### src/rtl/pool2x2_stream_pkg.sv
// -----------------------------------------------------------------------------
// pool2x2_stream_pkg
// Shared types and helpers for the 2x2 / stride-2 pooling stage.
//   pool_mode_e : selects signed max or floor-average pooling
//   DATA_W_DEF  : default feature width
//   feature_t   : one signed feature value at the default width
//   addr_width  : counter/address width helper, never narrower than one bit
// -----------------------------------------------------------------------------
package pool2x2_stream_pkg;

    typedef enum logic {
        POOL_MAX = 1'b0,
        POOL_AVG = 1'b1
    } pool_mode_e;

    localparam int DATA_W_DEF = 8;

    typedef logic signed [DATA_W_DEF-1:0] feature_t;

    // Width needed to count 0..n-1; a 1-bit minimum keeps tiny maps legal.
    function automatic int addr_width(input int n);
        return (n <= 2) ? 1 : $clog2(n);
    endfunction

endpackage

### src/rtl/pool2x2_stream_if.sv
// -----------------------------------------------------------------------------
// pool2x2_stream_if
// Feature stream bundle used on both sides of the pooling stage.
//   feature_valid : features carries a pixel this cycle
//   features      : one DATA_W signed value per channel
//   last_feature  : qualifies the final pixel of a frame
// master drives the stream, slave observes it. There is no ready signal:
// the upstream convolution cannot stall.
// -----------------------------------------------------------------------------
interface pool2x2_stream_if #(
    parameter int NUM_CH = 6,
    parameter int DATA_W = 8
);

    logic                             feature_valid;
    logic [NUM_CH-1:0][DATA_W-1:0]    features;
    logic                             last_feature;

    modport master (
        output feature_valid,
        output features,
        output last_feature
    );

    modport slave (
        input feature_valid,
        input features,
        input last_feature
    );

endinterface

### src/rtl/pool2x2_stream_line_buf.sv
// -----------------------------------------------------------------------------
// pool2x2_stream_line_buf
// Single-row buffer holding the horizontal pair results of an even row until
// the matching odd row arrives. Synchronous write, asynchronous read, no reset:
// every entry is written by an even row before the following odd row reads it.
//   i_clk     : clock
//   i_wr_en   : write i_wr_data at i_addr on the rising edge
//   i_addr    : shared read/write address (pair column index)
//   i_wr_data : packed per-channel pair values
//   o_rd_data : combinational read of entry i_addr
// -----------------------------------------------------------------------------
module pool2x2_stream_line_buf #(
    parameter int DEPTH  = 14,
    parameter int WIDTH  = 48,
    parameter int ADDR_W = 4
) (
    input  logic              i_clk,
    input  logic              i_wr_en,
    input  logic [ADDR_W-1:0] i_addr,
    input  logic [WIDTH-1:0]  i_wr_data,
    output logic [WIDTH-1:0]  o_rd_data
);

    // A 1-entry buffer still gets two slots so the 1-bit address is fully decoded.
    localparam int SLOTS = (DEPTH < 2) ? 2 : DEPTH;

    logic [WIDTH-1:0] mem_q [SLOTS];

    always_ff @(posedge i_clk) begin
        if (i_wr_en) begin
            mem_q[i_addr] <= i_wr_data;
        end
    end

    assign o_rd_data = mem_q[i_addr];

endmodule

### src/rtl/pool2x2_stream.sv
// -----------------------------------------------------------------------------
// pool2x2_stream
// 2x2 / stride-2 pooling over a raster-ordered feature map, all channels in
// parallel. One pooled pixel is emitted per 2x2 window, registered, as a
// single-cycle pulse the cycle after the window's bottom-right pixel arrives.
//   i_clk  : clock
//   i_rst  : synchronous active-high reset (wins over a coincident input)
//   in_if  : input pixel stream from the convolution stage (slave)
//   out_if : pooled pixel stream; last_feature marks the final window (master)
// Parameters: NUM_CH channels, DATA_W signed width, FMAP_W x FMAP_H map,
// MODE = POOL_MAX (signed max) or POOL_AVG (sum of four, arithmetic >>> 2).
// A trailing odd column/row advances the counters but never forms a window.
// -----------------------------------------------------------------------------
module pool2x2_stream
    import pool2x2_stream_pkg::*;
#(
    parameter int         NUM_CH = 6,
    parameter int         DATA_W = DATA_W_DEF,
    parameter int         FMAP_W = 28,
    parameter int         FMAP_H = 28,
    parameter pool_mode_e MODE   = POOL_MAX
) (
    input  logic             i_clk,
    input  logic             i_rst,
    pool2x2_stream_if.slave  in_if,
    pool2x2_stream_if.master out_if
);

    // Average mode keeps one extra bit per pair sum and two for the window sum.
    localparam int PAIR_W    = (MODE == POOL_AVG) ? DATA_W + 1 : DATA_W;
    localparam int SUM_W     = DATA_W + 2;
    localparam int LB_DEPTH  = FMAP_W / 2;
    localparam int LB_ADDR_W = addr_width(LB_DEPTH);
    localparam int COL_W     = addr_width(FMAP_W);
    localparam int ROW_W     = addr_width(FMAP_H);
    // Bottom-right corner of the last complete window in the frame.
    localparam int LAST_COL  = 2 * (FMAP_W / 2) - 1;
    localparam int LAST_ROW  = 2 * (FMAP_H / 2) - 1;

    if (FMAP_W < 2 || FMAP_H < 2 || NUM_CH < 1) begin : g_param_check
        $error("pool2x2_stream: FMAP_W and FMAP_H must be >= 2 and NUM_CH >= 1");
    end

    logic [COL_W-1:0]               col_q, col_d;
    logic [ROW_W-1:0]               row_q, row_d;
    logic [NUM_CH-1:0][DATA_W-1:0]  hold_q, hold_d;
    logic                           out_valid_q, out_valid_d;
    logic                           out_last_q, out_last_d;
    logic [NUM_CH-1:0][DATA_W-1:0]  out_feat_q, out_feat_d;

    logic [NUM_CH-1:0][PAIR_W-1:0]  pair_bus;
    logic [NUM_CH-1:0][PAIR_W-1:0]  lb_rd_bus;
    logic [NUM_CH-1:0][DATA_W-1:0]  pooled_bus;
    logic                           lb_wr_en;
    logic [LB_ADDR_W-1:0]           lb_addr;
    logic                           accept;
    logic                           odd_col;
    logic                           odd_row;
    logic                           fire;

    // The input stream never carries a frame marker we need.
    logic unused_in_last;
    assign unused_in_last = in_if.last_feature;

    assign accept  = in_if.feature_valid;
    assign odd_col = col_q[0];
    assign odd_row = row_q[0];
    assign fire    = accept && odd_col && odd_row;

    // Even rows park their pair results; odd rows read them back at the same slot.
    assign lb_wr_en = accept && odd_col && !odd_row;
    assign lb_addr  = LB_ADDR_W'(col_q >> 1);

    pool2x2_stream_line_buf #(
        .DEPTH  (LB_DEPTH),
        .WIDTH  (NUM_CH * PAIR_W),
        .ADDR_W (LB_ADDR_W)
    ) u_line_buf (
        .i_clk     (i_clk),
        .i_wr_en   (lb_wr_en),
        .i_addr    (lb_addr),
        .i_wr_data (pair_bus),
        .o_rd_data (lb_rd_bus)
    );

    for (genvar ch = 0; ch < NUM_CH; ch++) begin : g_ch
        logic signed [DATA_W-1:0] in_px;
        logic signed [DATA_W-1:0] hold_px;
        logic signed [PAIR_W-1:0] lb_px;
        logic signed [PAIR_W-1:0] pair_px;

        assign in_px        = $signed(in_if.features[ch]);
        assign hold_px      = $signed(hold_q[ch]);
        assign lb_px        = $signed(lb_rd_bus[ch]);
        assign pair_bus[ch] = pair_px;

        if (MODE == POOL_AVG) begin : g_avg
            assign pair_px = PAIR_W'(hold_px) + PAIR_W'(in_px);
            // Arithmetic shift of the full sum floors toward -inf and always fits DATA_W.
            assign pooled_bus[ch] = DATA_W'((SUM_W'(lb_px) + SUM_W'(pair_px)) >>> 2);
        end else begin : g_max
            assign pair_px        = (hold_px > in_px) ? hold_px : in_px;
            assign pooled_bus[ch] = (lb_px > pair_px) ? lb_px : pair_px;
        end
    end

    always_comb begin
        col_d  = col_q;
        row_d  = row_q;
        hold_d = hold_q;
        if (accept) begin
            if (col_q == COL_W'(FMAP_W - 1)) begin
                col_d = '0;
                if (row_q == ROW_W'(FMAP_H - 1)) begin
                    row_d = '0;
                end else begin
                    row_d = row_q + 1'b1;
                end
            end else begin
                col_d = col_q + 1'b1;
            end
            if (!odd_col) begin
                hold_d = in_if.features;
            end
        end
    end

    // Pooled data is held between pulses; only valid/last are one-cycle.
    always_comb begin
        out_valid_d = fire;
        out_last_d  = fire && (row_q == ROW_W'(LAST_ROW)) && (col_q == COL_W'(LAST_COL));
        out_feat_d  = fire ? pooled_bus : out_feat_q;
    end

    always_ff @(posedge i_clk) begin
        if (i_rst) begin
            col_q       <= '0;
            row_q       <= '0;
            hold_q      <= '0;
            out_valid_q <= 1'b0;
            out_last_q  <= 1'b0;
            out_feat_q  <= '0;
        end else begin
            col_q       <= col_d;
            row_q       <= row_d;
            hold_q      <= hold_d;
            out_valid_q <= out_valid_d;
            out_last_q  <= out_last_d;
            out_feat_q  <= out_feat_d;
        end
    end

    assign out_if.feature_valid = out_valid_q;
    assign out_if.last_feature  = out_last_q;
    assign out_if.features      = out_feat_q;

endmodule

### src/flat_wrapper.sv
// flat-port wrapper written by rule: the top's interface ports become plain ports
module pool2x2_stream_flat import pool2x2_stream_pkg::*;
#(
    parameter int         NUM_CH = 6,
    parameter int         DATA_W = DATA_W_DEF,
    parameter int         FMAP_W = 28,
    parameter int         FMAP_H = 28,
    parameter pool_mode_e MODE   = POOL_MAX
)
  (i_clk, i_rst, in_if_feature_valid, in_if_features, in_if_last_feature, out_if_feature_valid, out_if_features, out_if_last_feature);
  pool2x2_stream_if #(.NUM_CH(NUM_CH), .DATA_W(DATA_W)) in_if_i ();
  pool2x2_stream_if #(.NUM_CH(NUM_CH), .DATA_W(DATA_W)) out_if_i ();
  input  logic i_clk;
  input  logic i_rst;
  input wire logic [$bits(in_if_i.feature_valid)-1:0] in_if_feature_valid;
  input wire logic [$bits(in_if_i.features)-1:0] in_if_features;
  input wire logic [$bits(in_if_i.last_feature)-1:0] in_if_last_feature;
  output wire logic [$bits(out_if_i.feature_valid)-1:0] out_if_feature_valid;
  output wire logic [$bits(out_if_i.features)-1:0] out_if_features;
  output wire logic [$bits(out_if_i.last_feature)-1:0] out_if_last_feature;
  assign in_if_i.feature_valid = in_if_feature_valid;
  assign in_if_i.features = in_if_features;
  assign in_if_i.last_feature = in_if_last_feature;
  assign out_if_feature_valid = out_if_i.feature_valid;
  assign out_if_features = out_if_i.features;
  assign out_if_last_feature = out_if_i.last_feature;
  pool2x2_stream #(.NUM_CH(NUM_CH), .DATA_W(DATA_W), .FMAP_W(FMAP_W), .FMAP_H(FMAP_H), .MODE(MODE)) u_core (.i_clk(i_clk), .i_rst(i_rst), .in_if(in_if_i), .out_if(out_if_i));
endmodule
### config.mk
export PLATFORM = asap7
export DESIGN_NAME = pool2x2_stream_flat
export DESIGN_NICKNAME = d
export VERILOG_FILES = /design/src/rtl/pool2x2_stream_pkg.sv /design/src/rtl/pool2x2_stream_if.sv /design/src/rtl/pool2x2_stream_line_buf.sv /design/src/rtl/pool2x2_stream.sv /design/src/flat_wrapper.sv
export SDC_FILE = /design/constraint.sdc
export NUM_CORES = 1
export LEC_CHECK = 0
export CORE_ASPECT_RATIO = 1.5
export CORE_UTILIZATION = 30
export CORNER = TC
export CTS_BUF_LIST = BUFx4_ASAP7_75t_R
export DETAILED_ROUTE_END_ITERATION = 8
export DONT_BUFFER_PORTS = 1
export GPL_TIMING_DRIVEN = 0
export PLACE_DENSITY = 0.54
export SETUP_SLACK_MARGIN = 10.0
export SYNTH_ARGS = -nofsm -noshare
export SYNTH_HDL_FRONTEND = slang
export SYNTH_HIERARCHICAL = 1
export SYNTH_MINIMUM_KEEP_SIZE = 0
export SYNTH_SLANG_ARGS = --single-unit
### constraint.sdc
# times in ps, capacitances in fF
create_clock -name i_clk -period 1280 [get_ports i_clk]
set_input_delay 128 -clock i_clk [delete_from_list [all_inputs] [get_ports i_clk]]
set_output_delay 128 -clock i_clk [all_outputs]
set_load 1 [all_outputs]
# Word level (Yosys, flattened, before mapping)

Memories as Yosys holds them, arrays and structs flattened. A register that Yosys moved wholly into a read port is not among the register bits.
Index checks and enable logic that the tools add are counted.

Bits in registers: 108
Bits in latches: 0
Memory bits (writable): 672
ROM bits: 0
Bits of input ports: 52
Output and inout port bits: 50
Logic and storage cells: 60
Memories: 1

Add/subtract/negate cells: 2
$mul: 0
Div/mod/pow operators: 0
Order comparisons: 12
Eq/ne operators: 2
Shifts and indexed selects: 0
Multiplexer cells: 18
Bitwise logic cells: 1
Reduce and logical (&&, ||, !) cells: 8

Memory list:

| name                    | words | width | read ports | clocked after memory_dff | wr ports | line                          | text |
|---|---|---|---|---|---|---|---|
| u_core.u_line_buf.mem_q | 14    | 48    | 1          | 1                        | 1        | pool2x2_stream_line_buf.sv:27 | `logic [WIDTH-1:0] mem_q [SLOTS];` |

Operators with widths:

| cell                                        | number |
|---|---|
| greater-than comparator 8 bit               | 12 |
| 2-to-1 mux 8 bit                            | 12 |
| adder 5 x 1 -> 5 bit, second input constant | 2 |
| == test 5 bit, second input constant        | 2 |
| 2-to-1 mux 5 bit                            | 2 |
| 2-to-1 mux 4 bit                            | 2 |
| logical AND 1 bit                           | 5 |
| AND reduction 2 bit                         | 2 |
| 2-to-1 mux 1 bit                            | 2 |
| zero test 1 bit                             | 1 |
| NOT 1 bit                                   | 1 |

# Depth between registers and ports, before layout

Gate-level depths: netlist of run 1.

Depth after elaboration: 4
Mapped depth: 19
Depth with buffers taken out: 15

# Cells and area by module

Netlist of run 1, hierarchy kept.

Modules (own cells, without submodules):

| module                  | times used | cells each | area an instance (µm²) | sequential area each (µm²) |
|---|---|---|---|---|
| pool2x2_stream_line_buf | 1          | 3403       | 437.502                | 195.955 |
| pool2x2_stream          | 1          | 1106       | 131.774                | 31.493 |

# Worst setup path after synthesis of run 1

No wires, ideal clock.

Path kind: flip-flop to flip-flop
From: register u_core/col_q[3] (netlist name)
To: register u_core.out_feat_q, in the netlist u_core/out_if.features[41]
Setup time: 20.6 ps
Arrival: 543.3 ps
Required time: 1259.4 ps
Setup slack: 716.2 ps
Stages on the path, launching flop included: 18
Path buffers: 4
Clock period less this slack: 563.8 ps
Cell sequence: DFFHQNx1 -> INVx1 -> BUFx12f -> INVx4 -> AND3x1 -> BUFx3 -> BUFx3 -> AO32x1 -> OR4x1 -> AND2x2 -> OA31x2 -> OR4x1 -> OR4x1 -> OA31x2 -> OA31x2 -> BUFx6f -> NAND3x1 -> AND4x1

RTL lines:

| what                 | line                  | text |
|---|---|---|
| end signal, assigned | pool2x2_stream.sv:149 | `out_feat_q <= out_feat_d;` |
| end, declared        | pool2x2_stream.sv:49  | `logic [NUM_CH-1:0][DATA_W-1:0] out_feat_q, out_feat_d;` |

==> results of run 1 <==
## per-layer routing
layer	global-route usage (%)	share of wire, %
M2	21.4	32
M3	27.7	56
M4	2.59	7.9
M5	3.56	4.5
M6	0	0.0048
M7	0.0947	0.11
## Yosys cell counts (8+ instances only)
cell	instances	area share, %
OR2x2	58	0.89
AO221x1	9	0.23
AND3x1	90	1.4
OAI22x1	8	0.20
AND4x1	60	1.1
AO211x2	13	0.53
OA31x2	8	0.31
AOI211x1	30	0.92
DFFHQNx1	780	40
NAND3x1	12	0.34
MAJx2	15	0.35
AOI221x1	9	0.32
XNOR2x2	24	0.68
OR4x1	76	1.4
BUFx2	248	3.2
AO32x1	51	1.0
BUFx6f	28	0.72
OAI21x1	48	0.98
BUFx3	101	1.6
XOR2x2	16	0.45
OR3x1	42	0.65
AND2x2	82	1.3
OA21x2	59	1.1
AOI21x1	15	0.31
BUFx4f	10	0.20
NOR2x1	630	9.7
OA22x2	11	0.28
AO21x1	838	13
NAND2x1	457	7.0
OA211x2	211	4.3
INVx1	361	2.8
AO33x2	38	0.97
AO222x2	11	0.34
## flip-flops by register name (all words and copies together) (netlist names)
register and count:
u_core/row_q 5, u_core/out_if.features 48, u_core/g_ch.hold_px 48, u_core/u_line_buf/mem_q 672, u_core/out_if.feature_valid 1, u_core/out_if.last_feature 1
u_core/col_q 5
## layout make-up
class	count	share of cell area, %
buffer	391	5.46
clock buffer	199	3.34
clock inverter	18	0.177
inverter	365	2.64
multi-input combinational	2973	48.1
sequential	780	37.4
tap	493	2.36
timing repair buffer	46	0.551
## power by group through the flow
| stage | Clock (uW) | Sequential, uW | Combinational, uW |
|---|---|---|---|
| floorplan | 0 | 836 | 330 |
| global placement | 0 | 839 | 390 |
| detailed placement | 0 | 839 | 392 |
| CTS | 555 | 812 | 396 |
| global route | 581 | 814 | 413 |
| finish | 554 | 812 | 401 |
## through the flow
stage / utilization [%] / hold WS, ps / area (um^2) / setup slack [ps]
floorplan: - / 56.4 / 569 / 716
global placement: 30.9 / 58.6 / 584 / 614
detailed placement: 30.9 / 58.0 / 584 / 614
CTS: 32.2 / 5.89 / 608 / 611
global route: 32.2 / 4.07 / 608 / 591
finish: 32.2 / 19.5 / 608 / 605
## kinds of logic after synthesis
family | synth area share [%]
compound gates | 25.4
xor+xnor | 1.25
fa+ha+maj | 0.423
buf+inv | 8.66
flops | 40.0
simple gates | 24.3
## path summary, 6_finish.rpt
kind | startpoint | end | slack, ps
setup reg to reg | u_core/col_q[3] | u_core/out_if.features[42] | 605
hold / removal | in_if_features[30] | u_core/g_ch[3].hold_px[6] | 20
setup / recovery | u_core/col_q[3] | u_core/out_if.features[42] | 605
hold reg to reg | u_core/out_if.features[9] | u_core/out_if.features[9] | 59
## timing repair
item | in CTS | in global routing
setup buffers | 0 | 0
hold endpoints to repair | 46 | 0
hold buffers | 46 | 0
==> flow_summary.ini, run 1 <==
[global_routing]
track_usage_pct = 11.6
grt_start_max_net_pins = 11
grt_pass1_vias = 37800
grt_pass1_wl_um = 27500
grt_overflow = 0

[detailed_routing]
vias = 44400
route.m3.wl_um = 11600
m2_length_um = 6610
viasPerCell = 8.43
drc_errors = 0
drt-initial-drc-count = 934
wl_per_cell_um = 3.95
routed-wl-m4_um = 1640
ant_nets = 0
firstDrtPassIters = 6
finalWirelength_um = 20800

[clocking]
cts.clk_slew.worst_paths_ps = 21
cts_buffers = 138
insertion_delay_ps = 139
clock-sinks = 780
cts_tree = built
htreeDepth = 4
cts_resized = 0
cts_buffer_depth = 4
clockRootBuffer = BUFx4

[final_layout]
nNetsFinal = 4747
multi_input_area_um2 = 293
fin_cells = 5265
final_common_cell = AO21x1
final_cell_mix = AO21x1, DFFHQNx1, NOR2x1
antennaDiodeCount = 0
area_growth_pct = 6.87
drive_gt1_share_pct = 25.8
fill_cells = 8991
seqCellArea_um2 = 227

[floorplanning]
core-area_um2 = 1890
die_width_um = 37.6
die-area_um2 = 2080
die_h_um = 55.4
start_util_pct = 30.1
pin_count = 102
rows = 197

[sta]
fin_skew_ps = 9.13
worst_pin_slew_ps = 135
finalHoldViolCount = 0
tns_ps = 0
rsz0062_at_grt = no
drv_slew = 0
fin_crit_ps = 675
relSlewSlack_pct = 57.8
fmax_ghz = 1.48
setup_viol = 0
finalCritPeriodShare_pct = 52.7

[power_and_ir_drop]
power_leakage_uw = 0.569
p_int_uw = 1250
p_per_area_nw_per_um2 = 2910
pwr-share-clk_pct = 31.3
combPwrFrac_pct = 22.7
p_sw_share_pct = 29.5
peakVddDrop_v = 0.000674
power.total_uw = 1770
power.switching_uw = 521
seqPwrFrac_pct = 46.0

[worst_setup_path]
crit_arrival_ps = 792
crit_cells = 18
crit_slowest_cell = DFFHQNx1
path_buf_inv = 7
critical_path_class = flip-flop to flip-flop
critical_path.cell_chain = INVx1 > BUFx12f > INVx4 > AND3x1 > BUFx3 > BUFx3 > AO32x1 > OR4x1 > INVx1 > AND2x2 > OA31x2 > OR4x1 > OR4x1 > OA31x2 > OA31x2 > BUFx6f > OA211x2 > AOI211x1
critPathMaxStageDelay_ps = 62
cpLargestDelayFamily = buffers and inverters
cp-end-kind = flip-flop
ff2ff_path_depth = 18
startpoint_type = flip-flop
crit_required_ps = 1397
path_max_fanout = 10

[placed_design]
dpl.hpwl_um = 15100
placed_cells_incl_taps = 5002
port_buffers = 0
routabilityCongestion = 0.627

[synth]
syn_inst = 4509
ys_types = 55
synth-warning-count = 34
avgSynthCellArea_um2 = 0.126
synth_nets = 4561
async_flop_share_pct = 0
ys_seq_area_share_pct = 40.0
yosys_register_bits = 780
synth_area_um2 = 569
ys.flop_type = DFFHQNx1

[hold_path]
hold_path.class = primary input to flip-flop
hold_depth = 2

[run]
drv_cap = 0

[outcome]
status = complete, no violations
Note: power is estimated with default switching activity, not from simulation.
==> run 2: changes to the inputs <==
- clock period: 1280 -> 685 ps (I/O delays scaled with it)
==> run 2 against run 1 <==
Compared with the run above:
- worst setup slack got worse by 580 ps
- die area did not move
- total power rose by 88%
- design area rose by 1.8%
- sequential share of layout area fell by 0.68 points
- maximum frequency rose by 2.2%
- wire length rose by 1.1%
- first-iteration DRC count fell by 2.0%
- via count rose by 1.7%
- combinational power rose by 92%
- core utilization rose by 0.59 points
- critical path type unchanged
==> flow_summary.ini, run 2 (same netlist as run 1, synthesis figures left out) <==
[detailed_routing]
finalWirelength_um = 21000
firstDrtPassIters = 5
vias = 45100
drc_errors = 0
drt-initial-drc-count = 915
wl_per_cell_um = 3.88
m2_length_um = 6680
route.m3.wl_um = 11700
routed-wl-m4_um = 1670
viasPerCell = 8.33
ant_nets = 0

[hold_path]
hold_depth = 5
hold_path.class = primary input to flip-flop

[final_layout]
largest_reg_flops = 672
final_common_cell = AO21x1
area_growth_pct = 8.84
final_cell_mix = AO21x1, DFFHQNx1, NOR2x1
largest-register = u_core/u_line_buf/mem_q
fin_cells = 5418
antennaDiodeCount = 0
drive_gt1_share_pct = 28.2
nNetsFinal = 4900

[floorplanning]
die_h_um = 55.4
pin_count = 102
start_util_pct = 30.1
core-area_um2 = 1890
rows = 197
die_width_um = 37.6
die-area_um2 = 2080

[clocking]
cts_tree = built
clock-sinks = 780
cts_buffers = 138
cts.clk_slew.worst_paths_ps = 20
cts_buffer_depth = 4
cts_setup_buffers = 0
clockRootBuffer = BUFx4
htreeDepth = 4
insertion_delay_ps = 138

[sta]
fin_skew_ps = 9.16
worst_pin_slew_ps = 134
finalCritPeriodShare_pct = 96.4
fmax_ghz = 1.52
rsz0062_at_grt = no
fin_crit_ps = 660
drv_slew = 0
finalHoldViolCount = 0
tns_ps = 0
relSlewSlack_pct = 58.1
setup_viol = 0

[power_and_ir_drop]
p_per_area_nw_per_um2 = 5360
peakVddDrop_v = 0.00127
power_leakage_uw = 0.581

[worst_setup_path]
path_buf_inv = 7
ff2ff_path_depth = 16
critical_path_class = flip-flop to flip-flop
critPathMaxStageDelay_ps = 65
crit_arrival_ps = 780
startpoint_type = flip-flop
cpLargestDelayFamily = buffers and inverters
cp-end-kind = flip-flop
path_max_fanout = 10
crit_cells = 16
crit_required_ps = 805
crit_slowest_cell = DFFHQNx1
critical_path.cell_chain = INVx2 > BUFx12f > INVx4 > AND3x1 > BUFx3 > BUFx2 > AO32x1 > OR4x1 > INVx1 > OA211x2 > OR4x1 > OA211x2 > AOI221x1 > BUFx6f > OR3x1 > AND4x2

[global_routing]
track_usage_pct = 11.7
grt_start_max_net_pins = 11
grt_pass1_wl_um = 27900
grt_pass1_vias = 38700
grt_overflow = 0

[run]
drv_cap = 0

[placed_design]
placed_cells_incl_taps = 5002
dpl.hpwl_um = 15100
routabilityCongestion = 0.627
port_buffers = 0

[outcome]
status = complete, no violations
==> run 2: path summary, 6_finish.rpt <==
kind	slack, ps	start	end
worst min register to register	59	u_core/out_if.features[9]	u_core/out_if.features[9]
worst max-delay path	25	u_core/col_q[3]	u_core/out_if.features[37]
worst max register to register	25	u_core/col_q[3]	u_core/out_if.features[37]
worst min-delay path	16	in_if_features[19]	u_core/g_ch[2].hold_px[3]
==> run 2: per-stage QoR <==
stage / power, uW / area, um^2 / util (%) / setup WS (ps) / hold slack, ps
after CTS: 3310 / 620 / 32.8 / 16.5 / 0.130
after floorplan: 2180 / 569 / - / 121 / 56.4
after global routing: 3400 / 620 / 32.8 / 18.1 / 0.133
final: 3320 / 620 / 32.8 / 25.0 / 15.5
after global placement: 2300 / 584 / 30.9 / 19.1 / 58.6
after detailed placement: 2300 / 584 / 30.9 / 18.7 / 58.0
==> run 2: cell type report <==
cell class | count | area [um^2]
multi-input combinational | 2973 | 293
clock buffer | 199 | 20.3
buffer | 391 | 33.3
sequential | 780 | 227
fill | 9028 | 1270
clock inverter | 18 | 1.08
timing repair buffer | 199 | 14.5
inverter | 365 | 16.1
tap | 493 | 14.4
==> run 2: per-layer routing <==
layer | part of all wire [%] | track usage (%) | vias to the layer above
M6 | 0.033 | 0 | 5
M3 | 55 | 28.0 | 3054
M4 | 7.9 | 2.55 | 535
M1 | - | - | 16000
M7 | 0.095 | 0.0947 | -
M5 | 4.7 | 3.75 | 9
M2 | 32 | 21.7 | 25500
==> run 2: timing repair <==
action	CTS	global route
hold buffers	199	0
setup endpoints to repair	0	14
resized for setup	0	4
endpoints found under the hold margin	246	0
==> run 2: power by group <==
part           switching [uW]  total, uW  internal (uW)
logic                     412        770            358
registers                55.1       1520           1460
clock network             513       1030            522
==> run 2: worst register-to-register path, delay by kind of cell, from the launching register on <==
kind	cells	stage delay, ps
AOI/OAI and AO/OA	4	186
buffers and inverters	7	230
DFF	1	65
and+or+nand+nor	5	163
==> run 3: changes to the inputs <==
--- a/config.mk
+++ b/config.mk
@@ -7,4 +7,5 @@
 export LEC_CHECK = 0
 export CORE_ASPECT_RATIO = 1.5
+export CORE_MARGIN = 1.2
 export CORE_UTILIZATION = 30
 export CORNER = TC
--- a/constraint.sdc
+++ b/constraint.sdc
@@ -3,3 +3,3 @@
 set_input_delay 68.5 -clock i_clk [delete_from_list [all_inputs] [get_ports i_clk]]
 set_output_delay 68.5 -clock i_clk [all_outputs]
-set_load 1 [all_outputs]
+set_load 0.5 [all_outputs]
==> run 3 against run 2 <==
Compared with the run above:
- clock power hardly changed
- flip-flop and latch count did not move
- non-clock buffer count up 3
- worst hold slack hardly changed
- total power shrank 0.11%
- critical endpoint is now u_core/out_if.features[43]
- maximum frequency fell by 0.41%
- wire length rose by 0.36%
==> flow_summary.ini, run 3 (same netlist as run 1, synthesis figures left out) <==
[floorplanning]
die-area_um2 = 2120
pin_count = 102
die_h_um = 55.8
die_width_um = 38.0
core-area_um2 = 1890
start_util_pct = 30.2
rows = 197

[hold_path]
hold_depth = 4
hold_path.class = primary input to flip-flop

[final_layout]
fill_cells = 8895
drive_gt1_share_pct = 28.3
final_cell_mix = AO21x1, DFFHQNx1, NOR2x1
area_growth_pct = 8.90
fin_cells = 5425
final_common_cell = AO21x1
largest_reg_flops = 672
largest-register = u_core/u_line_buf/mem_q
antennaDiodeCount = 0
final_util_pct = 32.9
nNetsFinal = 4903

[worst_setup_path]
path_buf_inv = 6
critical_path.cell_chain = INVx1 > INVx1 > AND3x1 > BUFx3 > BUFx2 > AO32x1 > OR4x1 > INVx1 > NOR2x1 > MAJx2 > AO21x1 > MAJx2 > MAJx2 > OA31x2 > BUFx6f > NAND3x1 > AND4x1
critPathMaxStageDelay_ps = 57
startpoint_type = flip-flop
ff2ff_path_depth = 17
cp-end-kind = flip-flop
crit_required_ps = 804
path_max_fanout = 10
cpLargestDelayFamily = buffers and inverters
crit_slowest_cell = OR4x1
crit_arrival_ps = 782
crit_cells = 17
critical_path_class = flip-flop to flip-flop

[sta]
worst_pin_slew_ps = 126
relSlewSlack_pct = 60.5
tns_ps = 0
finalHoldViolCount = 0
fin_crit_ps = 663
setup_viol = 0
rsz0062_at_grt = no
fmax_ghz = 1.51
fin_skew_ps = 7.93
finalCritPeriodShare_pct = 96.8
drv_slew = 0

[placed_design]
port_buffers = 0
placed_cells_incl_taps = 5002
dpl.hpwl_um = 15100
routabilityCongestion = 0.614

[detailed_routing]
drt-initial-drc-count = 910
firstDrtPassIters = 4
wl_per_cell_um = 3.89
ant_nets = 0
finalWirelength_um = 21100
viasPerCell = 8.30
vias = 45100
drc_errors = 0

[clocking]
clock-sinks = 780
cts.clk_slew.worst_paths_ps = 20
cts_buffer_depth = 4
clockRootBuffer = BUFx4
cts_tree = built
cts_buffers = 138
htreeDepth = 4
insertion_delay_ps = 137

[power_and_ir_drop]
power_leakage_uw = 0.581
p_per_area_nw_per_um2 = 5350
peakVddDrop_v = 0.00126

[global_routing]
grt_pass1_vias = 38600
grt_pass1_wl_um = 28100
track_usage_pct = 11.5
grt_start_max_net_pins = 11
grt_overflow = 0

[run]
drv_cap = 0

[outcome]
status = complete, no violations
run 3: cell types whose count changed in the layout (fill, tap and decap cells not counted):
cell / delta
INVx2: +9
BUFx4: -4
BUFx3: +3
INVx3: -1
run 3: power by group:
group	leakage, uW	switching [uW]	internal, uW
clock	0.0246	515	514
combinational	0.388	412	360
sequential	0.169	54.9	1460
total	0.581	981	2340
run 3: tightest hold or removal path: stages:
cell and delay [ps]:
BUFx2 15, BUFx2 19, OA21x2 34, AO21x1 26
run 3: final timing paths:
| path | startpoint | to | slack [ps] |
|---|---|---|---|
| worst max register to register | u_core/col_q[4] | u_core/out_if.features[43] | 22 |
| worst min register to register | u_core/out_if.features[12] | u_core/out_if.features[12] | 60 |
| worst max-delay path | u_core/col_q[4] | u_core/out_if.features[43] | 22 |
| worst min-delay path | in_if_features[44] | u_core/u_line_buf/mem_q[1][44] | 15 |
run 3: timing repair:
action	CTS	global route
endpoints found under the hold margin	246	0
setup endpoints to repair	0	14
resized for setup	0	5
setup buffers	0	2
hold buffers	200	0
run 3: final cells by class:
cell class              count  area [um^2]  area share (%)
inverters                 365         16.1            2.60
multi-input cells        2973          293            47.2
plain buffers             391         33.3            5.37
repair buffers            202         14.8            2.38
flip-flops and latches    780          227            36.7
clock inverters            26         1.53           0.247
well taps                 493         14.4            2.32
clock buffers             195         19.9            3.21
run 3: through the flow:
stage / power (uW) / worst slack (ps) / hold slack [ps] / instance area [um^2]
floorplan: 2180 / 121 / 56.4 / 569
global placement: 2300 / 16.6 / 58.6 / 584
detailed placement: 2300 / 12.5 / 59.3 / 584
CTS: 3310 / 10.4 / 0.0111 / 620
global route: 3400 / 16.9 / 0.141 / 620
finish: 3320 / 22.2 / 15.5 / 620
run 3: routing by layer:
| metal | share of wire (%) | wire, um | GRT usage, % | up-vias |
|---|---|---|---|---|
| M5 | 4.6 | 964 | 3.59 | 6 |
| M4 | 8.0 | 1700 | 2.67 | 536 |
| M2 | 32 | 6740 | 21.2 | 25600 |
| M6 | 0.019 | 4 | 0 | 4 |
| M1 | - | - | - | 16000 |
| M7 | 0.043 | 9 | 0 | - |
| M3 | 55 | 11700 | 27.8 | 2961 |
